==> config.mk <==
export PLATFORM = ihp-sg13g2
export DESIGN_NAME = alu_arbiter
export DESIGN_NICKNAME = d
export VERILOG_FILES = /design/src/rtl/alu_arbiter.sv
export SDC_FILE = /design/constraint.sdc
export NUM_CORES = 1
export LEC_CHECK = 0
export BUFFER_PORTS_ARGS = -buffer_cell sg13g2_buf_2
export CAP_MARGIN = 30
export CORE_MARGIN = 24
export CORE_UTILIZATION = 48
export DETAILED_ROUTE_END_ITERATION = 10
export PLACE_DENSITY_LB_ADDON = 0.25
export SYNTH_ARGS = -nofsm -noshare
export SYNTH_HDL_FRONTEND = slang
export SYNTH_SLANG_ARGS = --single-unit
==> constraint.sdc <==
create_clock -name clk -period 1.2 [get_ports clk]
set_input_delay 0.12 -clock clk [delete_from_list [all_inputs] [get_ports clk]]
set_output_delay 0.12 -clock clk [all_outputs]
set_load 0.02 [all_outputs]
==> src/rtl/alu_arbiter.sv <==
// Shares one combinational ALU between the execute stage (requester 0) and the
// lookup/parity coprocessor (requester 1) with round-robin fairness.
module alu_arbiter #(
    parameter int CMD_W  = 5,
    parameter int DATA_W = 8
) (
    input  logic              clk,
    input  logic              reset,
    input  logic              req0_valid,
    output logic              req0_ready,
    input  logic [CMD_W-1:0]  req0_cmd,
    input  logic [DATA_W-1:0] req0_a,
    input  logic [DATA_W-1:0] req0_b,
    output logic              rsp0_valid,
    input  logic              rsp0_ready,
    output logic [DATA_W-1:0] rsp0_rslt,
    output logic              rsp0_branch,
    input  logic              req1_valid,
    output logic              req1_ready,
    input  logic [CMD_W-1:0]  req1_cmd,
    input  logic [DATA_W-1:0] req1_a,
    input  logic [DATA_W-1:0] req1_b,
    output logic              rsp1_valid,
    input  logic              rsp1_ready,
    output logic [DATA_W-1:0] rsp1_rslt,
    output logic              rsp1_branch,
    output logic [CMD_W-1:0]  alu_cmd,
    output logic [DATA_W-1:0] alu_inA,
    output logic [DATA_W-1:0] alu_inB,
    input  logic [DATA_W-1:0] alu_rslt,
    input  logic              alu_doBranch,
    output logic              busy
);

    typedef enum logic [1:0] {IDLE, ISSUE, RESP} state_t;

    state_t              r_state;
    logic                r_owner;
    logic                r_prio;
    logic [CMD_W-1:0]    r_alu_cmd;
    logic [DATA_W-1:0]   r_alu_a;
    logic [DATA_W-1:0]   r_alu_b;
    logic [DATA_W-1:0]   r_rslt;
    logic                r_branch;
    logic                r_rsp0_valid;
    logic                r_rsp1_valid;
    logic                r_busy;

    logic                w_gnt0;
    logic                w_gnt1;
    logic                w_rsp_done;

    // The favoured requester wins a tie; the other is granted only if it is alone.
    always_comb begin
        w_gnt0 = 1'b0;
        w_gnt1 = 1'b0;
        if (r_state == IDLE && !reset) begin
            if (r_prio == 1'b0) begin
                w_gnt0 = req0_valid;
                w_gnt1 = !req0_valid && req1_valid;
            end else begin
                w_gnt1 = req1_valid;
                w_gnt0 = !req1_valid && req0_valid;
            end
        end
    end

    assign w_rsp_done = r_owner ? (r_rsp1_valid && rsp1_ready)
                                : (r_rsp0_valid && rsp0_ready);

    // The ALU drive registers double as the operand registers: loaded on the
    // handshake and cleared after ISSUE so the ALU sees NOP/0 otherwise.
    always_ff @(posedge clk) begin
        if (reset) begin
            r_state      <= IDLE;
            r_owner      <= 1'b0;
            r_prio       <= 1'b0;
            r_alu_cmd    <= '0;
            r_alu_a      <= '0;
            r_alu_b      <= '0;
            r_rslt       <= '0;
            r_branch     <= 1'b0;
            r_rsp0_valid <= 1'b0;
            r_rsp1_valid <= 1'b0;
            r_busy       <= 1'b0;
        end else begin
            case (r_state)
                IDLE: begin
                    if (w_gnt0 || w_gnt1) begin
                        r_owner   <= w_gnt1;
                        r_alu_cmd <= w_gnt1 ? req1_cmd : req0_cmd;
                        r_alu_a   <= w_gnt1 ? req1_a : req0_a;
                        r_alu_b   <= w_gnt1 ? req1_b : req0_b;
                        r_busy    <= 1'b1;
                        r_state   <= ISSUE;
                    end
                end
                ISSUE: begin
                    r_rslt       <= alu_rslt;
                    r_branch     <= alu_doBranch;
                    r_alu_cmd    <= '0;
                    r_alu_a      <= '0;
                    r_alu_b      <= '0;
                    r_rsp0_valid <= !r_owner;
                    r_rsp1_valid <= r_owner;
                    r_state      <= RESP;
                end
                RESP: begin
                    if (w_rsp_done) begin
                        r_rsp0_valid <= 1'b0;
                        r_rsp1_valid <= 1'b0;
                        r_prio       <= !r_owner;
                        r_busy       <= 1'b0;
                        r_state      <= IDLE;
                    end
                end
                default: r_state <= IDLE;
            endcase
        end
    end

    assign req0_ready  = w_gnt0;
    assign req1_ready  = w_gnt1;
    assign rsp0_valid  = r_rsp0_valid;
    assign rsp1_valid  = r_rsp1_valid;
    assign rsp0_rslt   = r_rslt;
    assign rsp1_rslt   = r_rslt;
    assign rsp0_branch = r_branch;
    assign rsp1_branch = r_branch;
    assign alu_cmd     = r_alu_cmd;
    assign alu_inA     = r_alu_a;
    assign alu_inB     = r_alu_b;
    assign busy        = r_busy;

endmodule

**Yosys cells after proc, flatten, opt, wreduce, memory -nomap -nowiden**

Index checks and enable logic that the tools add are counted.

- Flip-flop bits (word level): 37
- Input port bits: 57
- Output and inout port bits: 44

- Reductions and logical operators: 20
- Eq/ne operators: 4
- Multiplexer cells: 22

Operators with widths:

| operator | number |
|---|---|
| $mux W8 | 4 |
| $pmux W8 S2 | 2 |
| $mux W5 | 2 |
| $pmux W5 S2 | 1 |
| $reduce_and A2 Y1 | 5 |
| $mux W1 | 7 |
| $pmux W1 S2 | 3 |
| $pmux W2 S3 | 1 |
| $reduce_bool A2 Y1 | 3 |
| $logic_and A1 B1 Y1 | 5 |
| $logic_not A1 Y1 | 4 |
| $mux W2 | 2 |
| $reduce_and A3 Y1 | 1 |
| $eq A2 B1 Y1 const B | 1 |
| $eq A2 B2 Y1 const B | 1 |
| $logic_not A2 Y1 | 1 |
| $ne A2 B1 Y1 const B | 1 |
| $ne A2 B2 Y1 const B | 1 |
| $logic_or A1 B1 Y1 | 1 |

**Longest topological paths before layout**

- Depth after elaboration: 7
- Mapped depth: 6

**Worst setup path before layout**

Ideal clock, no wire load.

- Kind: register -> register
- Start: reg r_prio
- End: reg r_alu_cmd[0], in the netlist alu_cmd[0]
- Arrival time: 0.786 ns
- Stages on the path, launching flop included: 7
- Required time: 1.081 ns
- Slack: 0.295 ns
- Clock period less this slack: 0.905 ns
- Cells stage by stage: dfrbpq_1 nand2b_1 and2_1 buf_4 buf_8 mux2_1 a21o_1

- Longest elaborated chain between the ends: 5
- Elaborated cells between the ends (all ways): 10

Ends and longest elaborated chain:

| item | line | source |
|---|---|---|
| start, declared | 39 | `logic r_prio;` |
| start signal, assigned | 112 | `r_prio <= !r_owner;` |
| $mux W1 | 58 | `if (r_prio == 1'b0) begin` |
| $mux W1 | 57 | `if (r_state == IDLE && !reset) begin` |
| $mux W5 / $logic_or A1 B1 Y1 (equally long branches) | 91, 89 |  |
| $mux W5 / $ne A2 B1 Y1 (equally long branches) | n/a |  |
| $pmux W5 S2 / $reduce_and A2 Y1 (equally long branches) | n/a |  |
| end signal, assigned | 91 | `r_alu_cmd <= w_gnt1 ? req1_cmd : req0_cmd;` |
| end, declared | 40 | `logic [CMD_W-1:0] r_alu_cmd;` |

Several ways; a longest one is shown, not always the timed one. The select of a mux whose other input is x is not followed.
A chain may end at the register's enable or synchronous reset.

**Worst setup path in the final report**

- Start: reg r_state[0]
- End: out req0_ready

- Longest elaborated chain between the ends: 3

Ends and longest elaborated chain:

| item | line | source |
|---|---|---|
| start, declared | 37 | `state_t r_state;` |
| start signal, assigned | 75 | `r_state <= IDLE;` |
| start signal, assigned | 95 | `r_state <= ISSUE;` |
| start signal, assigned | 106 | `r_state <= RESP;` |
| $logic_not A2 Y1 | 57 |  |
| $logic_and A1 B1 Y1 | 57 |  |
| $mux W1 | 57 |  |
| end, declared | 10 | `output logic req0_ready,` |

No other way between the ends.

==> run metrics <==
status finished, final reports clean; number of DRC markers in iteration 0 64; Cell variety after synth 27; Mapped Cells 186; Clock Latency Late Sink 0.22 ns; cts hold-fix bufs 0; Max Clk Rate 917 MHz; Die Ht roughly 130 µm; FF-to-FF Start r_state[1]; Die X 133 µm; Inserted Clock Buffers 9; cell depth of the worst flop-to-flop path 5; total power around 0.0029 W; placed cells approximately 320; skew final 0.00537 ns; DRC viols 0; Worst Path Required 1.08 ns; final setup TNS 0 ns; Max Cap Viol 0; critical path class register to output pin; Rel. slew slack between 80 and 90%; Final Hold Viols 0; sequential fraction of the synthesis area 51.9%; IO buf count 100; mapped cell area around 0.0035 mm²; Slew Viols, Final 0; Yosys warning count 1; Cell Rows 21; Hold Startpoint alu_rslt[4]; post_cts resized 0; H-Tree Depth 3; Post-Route Utilization 69.7%; antenna viol nets, final 0; Power Dens Cells 610 mW/mm²; Core Region 0.00674 mm²; top cells by area, synth dfrbpq_1, mux2_1, a21o_1, and2_1, nand2_1; r2r endpoint alu_cmd[1]; Yosys reg bits 37; area fraction of the dominant cell type after synthesis 51.9%; Mean Syn Cell Area 18.8 µm²; Peak VDD IR 0.0106 V; die area 0.0178 mm²; Worst Max-Slew Pin Slew 0.318 ns; drt wl/cell 24.4 µm; CP startpoint kind register; Hold EP rsp0_rslt[4]; post-DP HPWL 6800 µm; vias 1,603; CP max FO 8; post-route insts no fill 329; final worst-path cycle share 90.9%; first-pass GRT wire length 12,000 µm; post-synth top area cell dfrbpq_1; TritonRoute pass-1 iters 4; via count of the first global-routing pass 1,767; # IOs 101; layout cell share with drive strength beyond 1 35.6%; Vias/cell 4.87; Clock Tree Root buf_4; Ant. Diodes 0; gr usage total 6.30%; final setup violation count 0; initial antenna violation count 0; Remaining Overflow, GRT 0; Worst Setup End Kind output pin; Leak around 160 nW; final RePlAce weighted congestion 0.576; CTS tree done; clock buffer depth 2; Design Area, Final 0.00470 mm²; WP data arrival 0.97 ns; pin count of the biggest net entering global routing 9; Starting Density 51.8%; Most used DFF post-synth dfrbpq_1; Nets slightly below 400; DP Area 0.00455 mm²; minimum clock period about 1.1 ns; WHS Path Cells 3; Routed WL approximately 8000 µm; CTS sink cnt 37; R2R setup slack 0.14 ns; Clk pin slew, worst setup/hold paths 0.04 ns; hold crit path type primary input to register; Tapcells 0; Area Growth Syn to Fin 34.5%; max-fanout violation count 0; Setup Buffers After CTS 0
-- state kept, by name, summed over array words and instances (netlist names) --
name / count
r_state: 2
busy: 1
rsp1_valid: 1
alu_inB: 8
alu_inA: 8
rsp0_valid: 1
rsp0_rslt: 8
rsp0_branch: 1
r_prio: 1
r_owner: 1
alu_cmd: 5
-- Yosys cell counts (2+ instances only) --
master	instances
dfrbpq_1	37
nor2_1	6
nand2b_1	2
buf_1	13
and2_1	22
nand3b_1	2
a21oi_1	13
mux2_1	21
a21o_1	22
a22oi_1	2
nand2_1	22
nand3_1	2
o21ai_1	3
buf_8	4
inv_1	3
-- placed cells by master, fill, tap and decap left out, types with 2 or more instances in the layout --
master,instances
a22oi_1,2
nand2_1,22
nand3b_1,2
o21ai_1,3
a21oi_1,13
dfrbpq_1,37
a21o_1,22
nand3_1,2
inv_1,6
buf_4,11
buf_2,102
nor2_1,5
nand2b_1,2
and2_1,22
mux2_1,21
buf_1,10
tiehi,37
-- power by group --
part	internal [W]	switching (W)
sequential	0.00180	0.0000409
clock	0.000282	0.000282
combinational	0.000224	0.000236
total	0.00231	0.000559
-- cell families after synthesis --
kind of cell           after synthesis  share of synthesized area [%]
AO/OA/AOI/OAI                       42                           13.6
buffers and inverters               23                           7.84
flip-flops                          37                           51.9
multiplexers                        21                           10.9
other                                1                          0.208
AND/OR/NAND/NOR                     62                           15.6
-- critical path, cell delays in order (launching register included) --
cell and delay [ns]:
dfrbpq_1 0.20, buf_1 0.16, nor2_2 0.12, and4_1 0.17
buf_2 0.10
-- worst max-delay path by stage --
stage                from          to  slack (ns)  depth (start not counted)
2_1_floorplan      r_prio  alu_cmd[0]        0.30                          6
3_3_place_gp       r_prio  alu_cmd[3]        0.17                          6
3_5_place_dp   r_state[1]  alu_cmd[1]        0.14                          5
4_1_cts        r_state[0]  req0_ready        0.05                          4
5_1_grt        r_state[1]  alu_inA[7]     -0.0004                          5
6_report       r_state[0]  req0_ready        0.11                          4
-- area by class of cell --
| type | instances | area [µm²] |
|---|---|---|
| sequential | 37 | 1810 |
| fill | 337 | 2040 |
| tie | 37 | 269 |
| timing repair buffer | 115 | 1050 |
| multi-input combinational | 125 | 1400 |
| clock buffer | 9 | 131 |
| inverter | 3 | 16.3 |
| clock inverter | 3 | 16.3 |
-- routing by layer --
metal	vias to the layer above	global-route usage (%)	wire length, µm
Metal1	905	-	-
Metal2	679	16.2	4400
Metal3	19	9.74	3560
Metal4	0	0	73
Metal5	-	0	0
-- per-stage QoR --
step	worst slack, ns	hold WS, ns
2_1_floorplan	0.295	0.173
3_3_place_gp	0.165	0.292
3_5_place_dp	0.144	0.295
4_1_cts	0.0494	0.0559
5_1_grt	-0.000434	0.0374
6_report	0.109	0.0665
Note: power is estimated with default switching activity, not from simulation.
